===== src/rtl/mem_stage_pkg.sv =====
// Purpose : shared types and helpers for the memory-stage access unit.
// Latency : n/a (types, constants, one combinational helper).
// Backpr. : n/a.
// Contents: mem_state_t FSM encoding, access-size codes SZ_*, calc_wstrb().
package mem_stage_pkg;

    typedef enum logic [2:0] {
        ST_IDLE,
        ST_REQ,
        ST_WAIT,
        ST_HOLD,
        ST_DRAIN
    } mem_state_t;

    // log2 of the access size in bytes
    localparam logic [1:0] SZ_B = 2'd0;
    localparam logic [1:0] SZ_H = 2'd1;
    localparam logic [1:0] SZ_W = 2'd2;
    localparam logic [1:0] SZ_D = 2'd3;

    // Byte strobes for an access of 2**size bytes starting at byte lane 'lane'.
    // Returned wide enough for any 64-bit lane/size pair; the caller truncates
    // to its strobe width, which drops bytes that fall past the word boundary.
    function automatic logic [15:0] calc_wstrb(input logic [1:0] size,
                                               input logic [2:0] lane);
        logic [15:0] base;
        case (size)
            SZ_B:    base = 16'h0001;
            SZ_H:    base = 16'h0003;
            SZ_W:    base = 16'h000F;
            default: base = 16'h00FF;
        endcase
        return base << lane;
    endfunction

endpackage


===== src/rtl/mem_load_formatter.sv =====
// Purpose : extracts a load result from an aligned cache word (shift, mask, extend).
// Latency : purely combinational.
// Backpr. : none; output follows inputs.
// Ports   : rdata (cache word), lane (byte offset), size (log2 bytes),
//           is_unsigned (zero-extend), data (formatted result).
module mem_load_formatter
    import mem_stage_pkg::*;
#(
    parameter int XLEN   = 64,
    parameter int LANE_W = $clog2(XLEN / 8)
) (
    input  logic [XLEN-1:0]   rdata,
    input  logic [LANE_W-1:0] lane,
    input  logic [1:0]        size,
    input  logic              is_unsigned,
    output logic [XLEN-1:0]   data
);

    logic [XLEN-1:0] ones;
    logic [XLEN-1:0] shifted;
    logic [XLEN-1:0] mask;
    logic            sign;

    // Bytes past the top of the word shift in as zero, so a straddling access
    // reads them as 0. A size wider than the word (D on a 32-bit datapath)
    // falls to the full-width default, i.e. behaves as W.
    always_comb begin
        ones    = '1;
        shifted = rdata >> {lane, 3'b000};
        mask    = ones;
        sign    = shifted[XLEN-1];
        case (size)
            SZ_B: begin
                mask = ones >> (XLEN - 8);
                sign = shifted[7];
            end
            SZ_H: begin
                mask = ones >> (XLEN - 16);
                sign = shifted[15];
            end
            SZ_W: begin
                mask = ones >> (XLEN - 32);
                sign = shifted[31];
            end
            default: ;
        endcase
        data = (shifted & mask) | ((sign && !is_unsigned) ? ~mask : '0);
    end

endmodule


===== src/rtl/mem_stage_access_unit.sv =====
// Purpose : MEM-stage controller: one entry at a time, issues dcache load/store, formats result.
// Latency : load/store in_valid->out_valid 3 cycles with zero-wait cache; non-memory 1 cycle.
// Backpr. : in_ready only in IDLE or HOLD&&out_ready; request held until dc_req_ready; result held until out_ready.
// Ports   : clk/reset (async, active high); in_* EX/MEM entry (valid/ready); flush kills entry;
//           dc_req_* cache request (valid/ready); dc_resp_* cache response; out_* MEM/WB result (valid/ready).
// Option  : define MISALIGN_TRAP_EN to trap misaligned accesses (no request, out_misaligned=1).
module mem_stage_access_unit
    import mem_stage_pkg::*;
#(
    parameter int XLEN   = 64,
    parameter int ADDR_W = 64,
    parameter int STRB_W = XLEN / 8
) (
    input  logic              clk,
    input  logic              reset,
    input  logic              in_valid,
    output logic              in_ready,
    input  logic              in_read,
    input  logic              in_write,
    input  logic [1:0]        in_size,
    input  logic              in_unsigned,
    input  logic [ADDR_W-1:0] in_addr,
    input  logic [XLEN-1:0]   in_store_data,
    input  logic              flush,
    output logic              dc_req_valid,
    input  logic              dc_req_ready,
    output logic              dc_req_write,
    output logic [ADDR_W-1:0] dc_req_addr,
    output logic [XLEN-1:0]   dc_req_wdata,
    output logic [STRB_W-1:0] dc_req_wstrb,
    input  logic              dc_resp_valid,
    input  logic [XLEN-1:0]   dc_resp_rdata,
    output logic              out_valid,
    input  logic              out_ready,
    output logic [XLEN-1:0]   out_load_data,
    output logic              out_misaligned
);

    localparam int LANE_W = $clog2(STRB_W);

    mem_state_t        state_q, state_d;
    logic              read_q, read_d;
    logic [1:0]        size_q, size_d;
    logic              uns_q, uns_d;
    logic [LANE_W-1:0] lane_q, lane_d;
    logic              req_write_q, req_write_d;
    logic [ADDR_W-1:0] req_addr_q, req_addr_d;
    logic [XLEN-1:0]   req_wdata_q, req_wdata_d;
    logic [STRB_W-1:0] req_wstrb_q, req_wstrb_d;
    logic [XLEN-1:0]   load_data_q, load_data_d;
    logic              misaligned_q, misaligned_d;

    logic [LANE_W-1:0] in_lane;
    logic [1:0]        in_eff_size;
    logic              in_is_mem;
    logic              in_mis;
    logic              accept;
    logic              take_entry;
    logic [XLEN-1:0]   fmt_data;

    assign in_lane     = in_addr[LANE_W-1:0];
    // a doubleword on a 32-bit datapath is handled as a word
    assign in_eff_size = (XLEN == 32 && in_size == SZ_D) ? SZ_W : in_size;
    assign in_is_mem   = in_read | in_write;

`ifdef MISALIGN_TRAP_EN
    always_comb begin
        case (in_eff_size)
            SZ_H:    in_mis = in_addr[0];
            SZ_W:    in_mis = |in_addr[1:0];
            SZ_D:    in_mis = |in_addr[2:0];
            default: in_mis = 1'b0;
        endcase
    end
`else
    assign in_mis = 1'b0;
`endif

    // HOLD can hand its slot to a new entry in the same cycle MEM/WB takes the
    // result; flush wins over out_ready, so it also blocks that acceptance.
    assign in_ready = (state_q == ST_IDLE) ||
                      (state_q == ST_HOLD && out_ready && !flush);
    assign accept   = in_valid && in_ready && !flush;

    mem_load_formatter #(
        .XLEN   (XLEN),
        .LANE_W (LANE_W)
    ) u_fmt (
        .rdata       (dc_resp_rdata),
        .lane        (lane_q),
        .size        (size_q),
        .is_unsigned (uns_q),
        .data        (fmt_data)
    );

    always_comb begin
        state_d      = state_q;
        read_d       = read_q;
        size_d       = size_q;
        uns_d        = uns_q;
        lane_d       = lane_q;
        req_write_d  = req_write_q;
        req_addr_d   = req_addr_q;
        req_wdata_d  = req_wdata_q;
        req_wstrb_d  = req_wstrb_q;
        load_data_d  = load_data_q;
        misaligned_d = misaligned_q;
        take_entry   = 1'b0;

        case (state_q)
            ST_IDLE: begin
                if (accept) take_entry = 1'b1;
            end
            ST_REQ: begin
                // once the cache has taken the request its response must be
                // swallowed, hence DRAIN rather than IDLE on a handshake flush
                if (flush)             state_d = dc_req_ready ? ST_DRAIN : ST_IDLE;
                else if (dc_req_ready) state_d = ST_WAIT;
            end
            ST_WAIT: begin
                if (flush) begin
                    // response arriving with the flush is already the one to discard
                    state_d = dc_resp_valid ? ST_IDLE : ST_DRAIN;
                end else if (dc_resp_valid) begin
                    state_d     = ST_HOLD;
                    load_data_d = read_q ? fmt_data : '0;
                end
            end
            ST_HOLD: begin
                if (flush)          state_d = ST_IDLE;
                else if (out_ready) begin
                    if (accept) take_entry = 1'b1;
                    else        state_d    = ST_IDLE;
                end
            end
            ST_DRAIN: begin
                if (dc_resp_valid) state_d = ST_IDLE;
            end
            default: state_d = ST_IDLE;
        endcase

        if (take_entry) begin
            read_d       = in_read;
            size_d       = in_eff_size;
            uns_d        = in_unsigned;
            lane_d       = in_lane;
            req_write_d  = in_write && !in_read;
            req_addr_d   = {in_addr[ADDR_W-1:LANE_W], {LANE_W{1'b0}}};
            req_wdata_d  = in_store_data << {in_lane, 3'b000};
            req_wstrb_d  = STRB_W'(calc_wstrb(in_eff_size, 3'(in_lane)));
            load_data_d  = '0;
            misaligned_d = in_is_mem && in_mis;
            state_d      = (in_is_mem && !in_mis) ? ST_REQ : ST_HOLD;
        end
    end

    always_ff @(posedge clk or posedge reset) begin
        if (reset) begin
            state_q      <= ST_IDLE;
            read_q       <= 1'b0;
            size_q       <= SZ_B;
            uns_q        <= 1'b0;
            lane_q       <= '0;
            req_write_q  <= 1'b0;
            req_addr_q   <= '0;
            req_wdata_q  <= '0;
            req_wstrb_q  <= '0;
            load_data_q  <= '0;
            misaligned_q <= 1'b0;
        end else begin
            state_q      <= state_d;
            read_q       <= read_d;
            size_q       <= size_d;
            uns_q        <= uns_d;
            lane_q       <= lane_d;
            req_write_q  <= req_write_d;
            req_addr_q   <= req_addr_d;
            req_wdata_q  <= req_wdata_d;
            req_wstrb_q  <= req_wstrb_d;
            load_data_q  <= load_data_d;
            misaligned_q <= misaligned_d;
        end
    end

    assign dc_req_valid   = (state_q == ST_REQ);
    assign dc_req_write   = req_write_q;
    assign dc_req_addr    = req_addr_q;
    assign dc_req_wdata   = req_wdata_q;
    assign dc_req_wstrb   = req_wstrb_q;
    assign out_valid      = (state_q == ST_HOLD);
    assign out_load_data  = load_data_q;
    assign out_misaligned = misaligned_q;

endmodule


===== config.mk =====
export PLATFORM = ihp-sg13g2
export DESIGN_NAME = mem_stage_access_unit
export DESIGN_NICKNAME = d
export VERILOG_FILES = /design/src/rtl/mem_stage_pkg.sv /design/src/rtl/mem_load_formatter.sv /design/src/rtl/mem_stage_access_unit.sv
export SDC_FILE = /design/constraint.sdc
export NUM_CORES = 1
export LEC_CHECK = 0
export ABC_AREA = 1
export CELL_PAD_IN_SITES_DETAIL_PLACEMENT = 0
export CELL_PAD_IN_SITES_GLOBAL_PLACEMENT = 1
export CORE_MARGIN = 17
export CORE_UTILIZATION = 35
export CTS_BUF_LIST = sg13g2_buf_4 sg13g2_buf_8
export CTS_CLUSTER_DIAMETER = 150
export DETAILED_ROUTE_END_ITERATION = 10
export DONT_BUFFER_PORTS = 1
export GPL_TIMING_DRIVEN = 0
export PLACE_DENSITY_LB_ADDON = 0.1
export SLEW_MARGIN = 20
export SYNTH_ARGS = -nofsm -noshare
export SYNTH_HDL_FRONTEND = slang
export SYNTH_SLANG_ARGS = --single-unit
export TNS_END_PERCENT = 5

===== constraint.sdc =====
create_clock -name clk -period 4.05 [get_ports clk]
set_input_delay 0.405 -clock clk [delete_from_list [all_inputs] [get_ports clk]]
set_output_delay 0.405 -clock clk [all_outputs]
set_load 0.05 [all_outputs]

==> flow_summary.rst, run 1 <==
.. list-table::
   :header-rows: 1

   * - Metric
     - Value
   * - First DRT Iteration DRCs
     - 835
   * - Register bit count reported by yosys
     - 208
   * - Result of the run
     - complete, no violations
   * - Sequential standard cell area
     - 0.0102 mm2
   * - Antenna diode count
     - 0
   * - Routed via count
     - 10800
   * - Data arrival time of the critical path
     - 2.58 ns
   * - Netlist Area Pre-Place
     - 0.0219 mm2
   * - Critical path launch point type
     - flip-flop
   * - Reg2reg setup slack
     - 1.63 ns
   * - Via count of the first global-routing pass
     - 11100
   * - Peak Freq
     - 414 MHz
   * - Num Clock Sinks
     - 208
   * - Count of yosys warnings during synthesis
     - 1
   * - Most frequent cell after synthesis
     - sg13g2_nand2_1
   * - Post-DR vias/cell
     - 6.69
   * - Endpoint of the most critical register-to-register path
     - out_load_data[29]
   * - Final sum of negative setup slack
     - 0 ns
   * - Synthesized netlist cell count
     - 1427
   * - Worst-case vdd ir drop
     - 0.0101 V
   * - Fraction of the core area covered by cells at the end of the flow
     - 38.8%
   * - Reported leakage power
     - 2.45 uW
   * - Average footprint of a synthesized cell
     - 15.4 um2
   * - TritonCTS clock tree
     - built
   * - Total setup buffers inserted after CTS
     - 0
   * - Least-Margin Pin Slew
     - 0.524 ns
   * - Worst min-delay path startpoint
     - in_read
   * - Cell class contributing the biggest share of worst-path delay
     - simple AND/OR/NAND/NOR gates
   * - Kind of end point of the critical path
     - flip-flop
   * - Cell area after layout
     - 0.0238 mm2
   * - Launching element of the worst setup path
     - state_q[2]
   * - Area share of the largest cell type after synthesis
     - 46.4%
   * - Io pins
     - 409
   * - Sequential area share after synthesis
     - 46.4%
   * - # nets final
     - 1809
   * - Most used DFF post-synth
     - sg13g2_dfrbpq_1
   * - Horizontal die dimension
     - 284 um
   * - Count of endpoints failing setup in the final report
     - 0
   * - Number of I/O port buffers
     - 0
   * - Antenna violations before repair
     - 0
   * - Filler cell count in the final layout
     - 3969
   * - Clock insertion delay at the later pin of the skew report
     - 0.29 ns
   * - Fraction of layout cells with a size suffix above 1
     - 11.9%
   * - Die area
     - 0.0809 mm2
   * - Setup repair after global routing missed its margin
     - false
   * - Pwr/cell area
     - 379 mW/mm2
   * - Cell chosen for the clock root
     - sg13g2_buf_8
   * - Total placed instance area
     - 0.0230 mm2
   * - Count of cell types in the netlist
     - 32
   * - Cell types occupying the most area after synthesis
     - sg13g2_dfrbpq_1 (46%), sg13g2_nand2_1 (9.6%), sg13g2_mux2_1 (8.6%), sg13g2_o21ai_1 (6.5%), sg13g2_a21oi_1 (5.0%)
   * - Fraction of the cycle the final worst path needs
     - 59.7%
   * - H-tree levels
     - 2
   * - Max-fanout violation count
     - 0
   * - Critical path type
     - reg2reg
   * - DRC violations left
     - 0
   * - Data required time at the worst endpoint
     - 4.21 ns
   * - Largest net degree at the start of global routing
     - 9
   * - End point of the worst hold path
     - read_q
   * - MaxCap Viol Count
     - 0
   * - Most prevalent standard cell on the critical path
     - sg13g2_nand2_2
   * - Number of hold violations in the final report
     - 0
   * - Hold path depth
     - 2
   * - Number of rows created at floorplan
     - 65
   * - Setup skew after layout
     - 0.0208 ns
   * - Area occupied by multi-input gates
     - 0.00982 mm2
   * - Congestion Overflow GR
     - 0
   * - Initial core utilization
     - 35.7%
   * - Placed wire-length estimate
     - 61600 um
   * - Area growth from synthesis to layout
     - 8.56%
   * - Core region area
     - 0.0614 mm2
   * - Largest stage delay on the critical path
     - 0.39 ns
   * - Placer Congestion
     - 0.591
   * - Highest net fanout along the worst path
     - 8
   * - Number of routed nets with antenna violations
     - 0
   * - Leading area contributor after synthesis
     - sg13g2_dfrbpq_1
   * - Leading cell types by count after synthesis
     - sg13g2_nand2_1 (291), sg13g2_dfrbpq_1 (208), sg13g2_o21ai_1 (157)
   * - Path type of the worst min-delay path
     - in2reg
   * - Number of buffers added by the clock tree synthesis step
     - 32
   * - Reg-to-reg critical path startpoint
     - state_q[2]
   * - Length of the first detailed-routing pass in iterations
     - 5
   * - Rel. slew slack
     - 79.1%
   * - Post-cts gate resize count
     - 0
   * - Global routing usage summed across all routing layers
     - 11.4%
   * - Cell at the slowest stage of the critical path
     - sg13g2_nor2_1
   * - Worst path buffer plus inverter count
     - 9
   * - Overall routed net length
     - 72300 um
   * - Tapcell Cnt
     - 0
   * - Final max-slew violation count
     - 0
   * - Depth of the most critical reg-to-reg path
     - 17
   * - Maximum number of buffers from clock root to sink
     - 3
   * - Period minus WS final
     - 2.42 ns
   * - Number of buffers added to fix hold violations after cts
     - 0
   * - Clock input transition at the sequential cells of the worst setup and hold paths
     - 0.04 ns
   * - DR WL/cell
     - 45.0 um
   * - Wire length of the first global-routing pass
     - 99800 um
   * - Cell-by-cell trace of the critical path
     - inv_4 -> nand2_2 -> nor2_1 -> nand3_1 -> nand2_2 -> nand2_2 -> buf_4 -> nand2_2 -> buf_8 -> buf_1 -> inv_4 -> buf_8 -> buf_1 -> buf_4 -> buf_1 -> nand2_1 -> nand2_1
   * - Vertical extent of the die
     - 284 um
cell type report:
cell class | instances | share of cell area, %
Buffer | 116 | 5.74
Clock buffer | 35 | 3.46
Clock inverter | 1 | 0.0305
Inverter | 98 | 2.36
Multi-Input combinational cell | 1004 | 41.2
Sequential cell | 208 | 42.8
Tie cell | 4 | 0.122
Timing Repair Buffer | 141 | 4.29
routing by layer:
metal	wire length, um	track usage [%]	vias up
Metal5	8	0	-
Metal1	-	-	5275
Metal3	31700	17.8	325
Metal4	2630	0.148	2
Metal2	38000	28.6	5151
sequential cells by signal (all words and copies together) (netlist names):
register,count
dc_req_wdata,64
out_load_data,64
dc_req_addr,61
dc_req_wstrb,8
lane_q,3
state_q,3
size_q,2
dc_req_write,1
read_q,1
uns_q,1
through the flow:
stage / worst slack [ns] / cells / power, uW / hold WS (ns)
floorplan: 1.65 / 1430 / 6910 / 0.270
global placement: 0.700 / 1430 / 7760 / 0.288
detailed placement: 1.62 / 1571 / 7900 / 0.290
CTS: 1.61 / 1607 / 9070 / 0.209
global route: 1.45 / 1607 / 9450 / 0.202
finish: 1.63 / 1607 / 9020 / 0.238
worst max-delay path by stage:
stage	slack, ns	end	depth (start not counted)
after floorplan	1.65	dc_req_addr[10]	1
after global placement	0.70	dc_req_wdata[36]	1
after CTS	1.61	out_load_data[29]	17
after detailed placement	1.62	out_load_data[29]	17
final	1.63	out_load_data[29]	17
after global routing	1.45	out_load_data[25]	17
power breakdown:
part	total (uW)	switching, uW	internal (uW)
sequential	5280	1500	3780
combinational	2570	1500	1060
clock	1170	535	637
kinds of logic after synthesis:
kind of cell	count (synthesis)	synth area share [%]
AOI/OAI and AO/OA	330	14.5
muxes	104	8.60
DFF	208	46.4
and+or+nand+nor	570	21.6
buffers and inverters	214	8.79
other	1	0.0331
cells in the final DEF, fill, tap and decap left out, drive strengths merged, types with 2 or more instances in the layout:
cell type,count
nand2,368
buf,292
dfrbpq,208
o21ai,157
a21oi,121
mux2,104
inv,99
nand3,55
nor2,50
nand2b,43
nor3,37
a21o,24
a221oi,15
a22oi,13
and3,6
nor2b,4
tielo,4
nand3b,2
nor4,2
Power figures use the tool's default switching activity.
==> run 2, diff against run 1 <==
==> constraint.sdc (replaced) <==
create_clock -name clk -period 2.5 [get_ports clk]
set_input_delay 0.25 -clock clk [delete_from_list [all_inputs] [get_ports clk]]
set_output_delay 0.25 -clock clk [all_outputs]
set_load 0.05 [all_outputs]
==> run 2 against run 1 <==
Compared with the run above: hold slack worse by 0.15 ns; sequential cell count stayed put; power is 62% higher; count of clock-buffer cells in the layout stayed put; global-route usage stayed put; fmax is 10% higher; die area stayed put; combinational power is 62% higher; non-clock buffer count stayed put; clock power is 62% higher; sequential power is 62% higher; critical path depth is 1 lower; critical path type unchanged; critical endpoint unchanged.
==> flow_summary.rst, run 2 (synthesized netlist as in run 1, its figures left out) <==
.. list-table::
   :header-rows: 1

   * - Metric
     - Value
   * - Placed wire-length estimate
     - 61600 um
   * - Final sum of negative setup slack
     - 0 ns
   * - Rel. slew slack
     - 79.1%
   * - Peak Freq
     - 455 MHz
   * - Via count of the first global-routing pass
     - 11100
   * - Length of the first detailed-routing pass in iterations
     - 5
   * - Reg2reg setup slack
     - 0.30 ns
   * - Number of I/O port buffers
     - 0
   * - Largest net degree at the start of global routing
     - 9
   * - # nets final
     - 1809
   * - Cell chosen for the clock root
     - sg13g2_buf_8
   * - Pwr/cell area
     - 613 mW/mm2
   * - Power share of the sequential group
     - 58.5%
   * - Core region area
     - 0.0614 mm2
   * - Internal power contribution
     - 8880 uW
   * - Switching power share of the total
     - 39.2%
   * - Most common cell after layout, fill and taps aside
     - sg13g2_nand2_1
   * - Vertical extent of the die
     - 284 um
   * - Cell depth of the worst setup path
     - 16
   * - Critical path launch point type
     - flip-flop
   * - Result of the run
     - complete, no violations
   * - Max-fanout violation count
     - 0
   * - Number of rows created at floorplan
     - 65
   * - Io pins
     - 409
   * - Antenna violations before repair
     - 0
   * - Post-DR vias/cell
     - 6.70
   * - Power share of the combinational group
     - 28.5%
   * - MaxCap Viol Count
     - 0
   * - Clock insertion delay at the later pin of the skew report
     - 0.29 ns
   * - Worst path buffer plus inverter count
     - 9
   * - Commonest cells after routing, fill and taps aside
     - sg13g2_nand2_1 (291), sg13g2_dfrbpq_1 (208), sg13g2_buf_1 (190), sg13g2_o21ai_1 (157), sg13g2_a21oi_1 (120)
   * - Metal4 layer wire length in the routed design
     - 2550 um
   * - Cell-by-cell trace of the critical path
     - inv_1 -> nor2_2 -> nand3_1 -> nand2_2 -> nand2_2 -> buf_4 -> nand2_2 -> buf_8 -> buf_1 -> inv_4 -> buf_8 -> buf_1 -> buf_4 -> buf_1 -> nand2_1 -> nand2_1
   * - Placer Congestion
     - 0.591
   * - Maximum number of buffers from clock root to sink
     - 3
   * - Power share of the clock group
     - 13.0%
   * - Post-layout power
     - 14600 uW
   * - Wire length of the first global-routing pass
     - 99800 um
   * - Congestion Overflow GR
     - 0
   * - Setup skew after layout
     - 0.0208 ns
   * - Worst min-delay path startpoint
     - in_read
   * - Antenna diode count
     - 0
   * - Total setup buffers inserted after CTS
     - 0
   * - Depth of the most critical reg-to-reg path
     - 16
   * - Fraction of the cycle the final worst path needs
     - 87.9%
   * - Path type of the worst min-delay path
     - in2reg
   * - First DRT Iteration DRCs
     - 833
   * - Metal3 routed wirelength
     - 31600 um
   * - Data required time at the worst endpoint
     - 2.66 ns
   * - Endpoint of the most critical register-to-register path
     - out_load_data[29]
   * - Critical path type
     - reg2reg
   * - Sum of routed wire segments on Metal2
     - 38100 um
   * - Num Clock Sinks
     - 208
   * - Largest stage delay on the critical path
     - 0.23 ns
   * - Data arrival time of the critical path
     - 2.36 ns
   * - Filler cell count in the final layout
     - 3968
   * - Cell at the slowest stage of the critical path
     - sg13g2_nor2_2
   * - Area growth from synthesis to layout
     - 8.58%
   * - DR WL/cell
     - 45.0 um
   * - Number of hold violations in the final report
     - 0
   * - Die area
     - 0.0809 mm2
   * - Cell class contributing the biggest share of worst-path delay
     - buffers and inverters
   * - Launching element of the worst setup path
     - state_q[1]
   * - H-tree levels
     - 2
   * - Net switching component of the power
     - 5730 uW
   * - Number of buffers added by the clock tree synthesis step
     - 32
   * - Fraction of layout cells with a size suffix above 1
     - 12.0%
   * - Clock input transition at the sequential cells of the worst setup and hold paths
     - 0.04 ns
   * - Number of routed nets with antenna violations
     - 0
   * - Overall routed net length
     - 72300 um
   * - Initial core utilization
     - 35.7%
   * - Tapcell Cnt
     - 0
   * - Global routing usage summed across all routing layers
     - 11.4%
   * - Highest net fanout along the worst path
     - 8
   * - Capture point of the critical path
     - out_load_data[29]
   * - Worst-case vdd ir drop
     - 0.0164 V
   * - Period minus WS final
     - 2.20 ns
   * - DRC violations left
     - 0
   * - Reg-to-reg critical path startpoint
     - state_q[1]
   * - Kind of end point of the critical path
     - flip-flop
   * - Reported leakage power
     - 2.45 uW
   * - Fraction of the core area covered by cells at the end of the flow
     - 38.8%
   * - Routed via count
     - 10800
   * - Horizontal die dimension
     - 284 um
   * - Count of endpoints failing setup in the final report
     - 0
   * - TritonCTS clock tree
     - built
   * - Setup repair after global routing missed its margin
     - false
   * - Hold path depth
     - 2
   * - Least-Margin Pin Slew
     - 0.524 ns
   * - Final max-slew violation count
     - 0
## run 2: layout make-up
cell class                 instances  area (um2)  share of cell area [%]
sequential                       208       10200                    42.8
tie                                4        29.0                   0.122
inverter                          98         562                    2.36
buffer                           116        1370                    5.74
clock inverter                     1        7.26                  0.0305
timing repair buffer             141        1020                    4.29
multi-input combinational       1004        9820                    41.2
clock buffer                      35         826                    3.46
## run 2: worst min path at each step
| stage | to | slack (ns) |
|---|---|---|
| after global routing | dc_req_addr[33] | 0.05 |
| after detailed placement | read_q | 0.29 |
| after global placement | read_q | 0.29 |
| after CTS | read_q | 0.05 |
| after floorplan | read_q | 0.27 |
| final | read_q | 0.08 |
## run 2: stage by stage
stage | cell area (um2) | worst slack [ns] | std cells | hold slack [ns]
after global routing | 23800 | 0.128 | 1607 | 0.0473
final | 23800 | 0.303 | 1607 | 0.0832
after global placement | 22000 | -0.695 | 1430 | 0.288
after CTS | 23800 | 0.0554 | 1607 | 0.0540
after floorplan | 22000 | 0.254 | 1430 | 0.270
after detailed placement | 23000 | 0.0749 | 1571 | 0.290
## run 2: what timing repair did
item / CTS / global route
hold buffers: 0 / 0
resized for setup: 0 / 1
endpoints found under the setup margin: 0 / 8
## run 2: power groups by stage
stage	combinational [uW]	sequential, uW	clock, uW
2_1_floorplan	2900	8290	0
4_1_cts	4160	8610	1930
6_report	4170	8550	1900
3_3_place_gp	3880	8690	0
5_1_grt	4570	8680	2060
3_5_place_dp	4150	8640	0
## run 2: metal layers
| metal | up-vias | share of wire, % | GRT usage (%) |
|---|---|---|---|
| Metal3 | 321 | 44 | 17.8 |
| Metal2 | 5165 | 53 | 28.6 |
| Metal4 | 2 | 3.5 | 0.148 |
| Metal5 | - | 0.066 | 0 |
| Metal1 | 5275 | - | - |
## run 2: worst reg2reg max path: stages, from the launching register on
cell and delay, ns:
sg13g2_dfrbpq_1 0.21, sg13g2_inv_1 0.08, sg13g2_nor2_2 0.23, sg13g2_nand3_1 0.16, sg13g2_nand2_2 0.17, sg13g2_nand2_2 0.07
sg13g2_buf_4 0.11, sg13g2_nand2_2 0.05, sg13g2_buf_8 0.07, sg13g2_buf_1 0.20, sg13g2_inv_4 0.09, sg13g2_buf_8 0.11
sg13g2_buf_1 0.15, sg13g2_buf_4 0.12, sg13g2_buf_1 0.14, sg13g2_nand2_1 0.06, sg13g2_nand2_1 0.06
==> run 3, diff against run 2 <==
==> constraint.sdc (replaced) <==
create_clock -name clk -period 1.97 [get_ports clk]
set_input_delay 0.0985 -clock clk [delete_from_list [all_inputs] [get_ports clk]]
set_output_delay 0.0985 -clock clk [all_outputs]
set_load 0.05 [all_outputs]
==> run 3 against run 2 <==
Compared with the run above: critical path depth fell by 5; via count rose by 4.1%; final area rose by 5.6%; die area did not move; sequential power rose by 27%; first-iteration DRC count rose by 3.4%; setup slack got worse by 0.17 ns; clock skew rose by 0.0074 ns; routed wire length rose by 2.2%; global-route usage rose by 0.26 points; register-to-register slack got worse by 0.17 ns; critical endpoint is now dc_req_wdata[56]; highest routed layer unchanged.
==> flow_summary.rst, run 3 (synthesized netlist as in run 1, its figures left out) <==
.. list-table::
   :header-rows: 1

   * - Metric
     - Value
   * - Result of the run
     - complete, no violations
   * - Metal4 global-route usage
     - 0.672%
   * - Metal2 Usage GRT
     - 28.7%
   * - First DRT Iteration DRCs
     - 861
   * - Cell area after layout
     - 0.0252 mm2
   * - Number of routed nets with antenna violations
     - 0
   * - Number of rows created at floorplan
     - 65
   * - MaxCap Viol Count
     - 0
   * - Tapcell Cnt
     - 0
   * - Most utilized layer in the global route result
     - Metal2
   * - Cell class contributing the biggest share of worst-path delay
     - simple AND/OR/NAND/NOR gates
   * - Total setup buffers inserted after CTS
     - 0
   * - DP Worst Slack
     - -0.444 ns
   * - Highest net fanout along the worst path
     - 8
   * - TritonCTS clock tree
     - built
   * - Wire length of the first global-routing pass
     - 103000 um
   * - Data arrival time of the critical path
     - 2.01 ns
   * - Max-fanout violation count
     - 0
   * - Initial core utilization
     - 35.7%
   * - Num Clock Sinks
     - 208
   * - Cell chosen for the clock root
     - sg13g2_buf_8
   * - DRC violations left
     - 0
   * - Count of endpoints failing setup in the final report
     - 0
   * - Antenna violations before repair
     - 0
   * - Critical path type
     - reg2reg
   * - Routed via count
     - 11200
   * - Setup skew after layout
     - 0.0281 ns
   * - Minimum setup slack in the final design
     - 0.131 ns
   * - Congestion Overflow GR
     - 0
   * - Fraction of the core area covered by cells at the end of the flow
     - 41.0%
   * - Maximum number of buffers from clock root to sink
     - 3
   * - Most prevalent standard cell on the critical path
     - sg13g2_nand2_2
   * - Core region area
     - 0.0614 mm2
   * - Fraction of the cycle the final worst path needs
     - 93.3%
   * - Least-Margin Pin Slew
     - 0.552 ns
   * - Horizontal die dimension
     - 284 um
   * - Rel. slew slack
     - 78.0%
   * - Vertical extent of the die
     - 284 um
   * - Worst path buffer plus inverter count
     - 5
   * - Antenna diode count
     - 0
   * - Area growth from synthesis to layout
     - 14.7%
   * - Path type of the worst min-delay path
     - in2reg
   * - Clock input transition at the sequential cells of the worst setup and hold paths
     - 0.04 ns
   * - Placer Congestion
     - 0.583
   * - Cell-by-cell trace of the critical path
     - inv_4 -> nand2_2 -> nor2_2 -> nand3_1 -> nand2_2 -> nand2_2 -> buf_4 -> inv_2 -> buf_4 -> buf_1 -> mux2_1
   * - Die area
     - 0.0809 mm2
   * - Via count of the first global-routing pass
     - 11600
   * - Length of the first detailed-routing pass in iterations
     - 5
   * - Fraction of Metal3 tracks used by global routing
     - 18.3%
   * - Overall routed net length
     - 73900 um
   * - Post-DR vias/cell
     - 6.66
   * - Final sum of negative setup slack
     - 0 ns
   * - Largest net degree at the start of global routing
     - 9
   * - Data required time at the worst endpoint
     - 2.14 ns
   * - Worst min-delay path startpoint
     - in_read
   * - Most common cell after layout, fill and taps aside
     - sg13g2_nand2_1
   * - Period minus WS final
     - 1.84 ns
   * - Launching element of the worst setup path
     - state_q[2]
   * - Pwr/cell area
     - 742 mW/mm2
   * - Depth of the most critical reg-to-reg path
     - 11
   * - Reported leakage power
     - 2.41 uW
   * - H-tree levels
     - 2
   * - Number of I/O port buffers
     - 0
   * - Hold path depth
     - 3
   * - Worst-case vdd ir drop
     - 0.0113 V
   * - Commonest cells after routing, fill and taps aside
     - sg13g2_nand2_1 (290), sg13g2_dfrbpq_1 (206), sg13g2_buf_1 (164), sg13g2_o21ai_1 (157), sg13g2_a21oi_1 (119)
   * - Io pins
     - 409
   * - Clock insertion delay at the later pin of the skew report
     - 0.29 ns
   * - Reg2reg setup slack
     - 0.13 ns
   * - DR WL/cell
     - 43.9 um
   * - Total placed instance area
     - 0.0230 mm2
   * - Number of buffers added by the clock tree synthesis step
     - 31
   * - End point of the worst hold path
     - state_q[1]
   * - Reg-to-reg critical path startpoint
     - state_q[2]
   * - Placed wire-length estimate
     - 61400 um
   * - Largest stage delay on the critical path
     - 0.24 ns
   * - Setup repair after global routing missed its margin
     - false
   * - Critical path launch point type
     - flip-flop
   * - Number of hold violations in the final report
     - 0
   * - Fraction of layout cells with a size suffix above 1
     - 13.2%
   * - # nets final
     - 1886
   * - Endpoint of the most critical register-to-register path
     - dc_req_wdata[56]
   * - Peak Freq
     - 544 MHz
   * - Cell at the slowest stage of the critical path
     - sg13g2_buf_1
   * - Kind of end point of the critical path
     - flip-flop
   * - Global routing usage summed across all routing layers
     - 11.6%
   * - Final max-slew violation count
     - 0
==> run 3: cell types whose count changed in the layout (fill, tap and decap cells not counted), sizes merged <==
cell | before | now
buf | 292 | 290
inv | 99 | 98
dlygate4sd3 | 0 | 78
==> run 3: routing by layer <==
metal	routed length, um	share of wire (%)
Metal5	80	0.11
Metal4	3660	5.0
Metal3	32200	44
Metal2	38000	51
==> run 3: timing repair <==
item                                   4_1_cts  5_1_grt
setup endpoints to repair                  153      103
hold buffers                                77        1
endpoints found under the hold margin       77        1
pin swaps                                    3        3
gates resized for setup                     13       27
==> run 3: cell type report <==
class                           instances  area (um2)
Sequential cell                       208       10200
Tie cell                                4        29.0
Buffer                                116        1370
Clock buffer                           33         778
Inverter                               98         568
Multi-Input combinational cell       1004        9840
Timing Repair Buffer                  219        2390
Fill cell                            3867       36300
==> run 3: worst max path at each step <==
stage	to	slack [ns]	cells past startpoint
6_report	dc_req_wdata[56]	0.13	11
5_1_grt	dc_req_wdata[57]	0.0006	11
4_1_cts	out_load_data[25]	0.008	17
3_5_place_dp	out_load_data[33]	-0.44	17
3_3_place_gp	out_load_data[55]	0.13	12
2_1_floorplan	out_load_data[10]	0.39	14
==> run 3: tightest hold or removal path, cell delays in order <==
cell and delay, ns:
sg13g2_nor3_1 0.03, sg13g2_o21ai_1 0.09, sg13g2_o21ai_1 0.05
==> run 3: power breakdown <==
group          internal [uW]  switching (uW)
Combinational           2340            3140
Clock                   1230            1080
Sequential              7780            3090
==> run 3: stage by stage <==
| step | instances | hold slack [ns] | total power (uW) |
|---|---|---|---|
| after floorplan | 1430 | 0.213 | 14200 |
| after global placement | 1430 | 0.222 | 15900 |
| after detailed placement | 1571 | 0.224 | 16200 |
| after CTS | 1681 | 0.00139 | 18700 |
| after global routing | 1682 | 0.000146 | 19500 |
| final | 1682 | 0.0354 | 18700 |
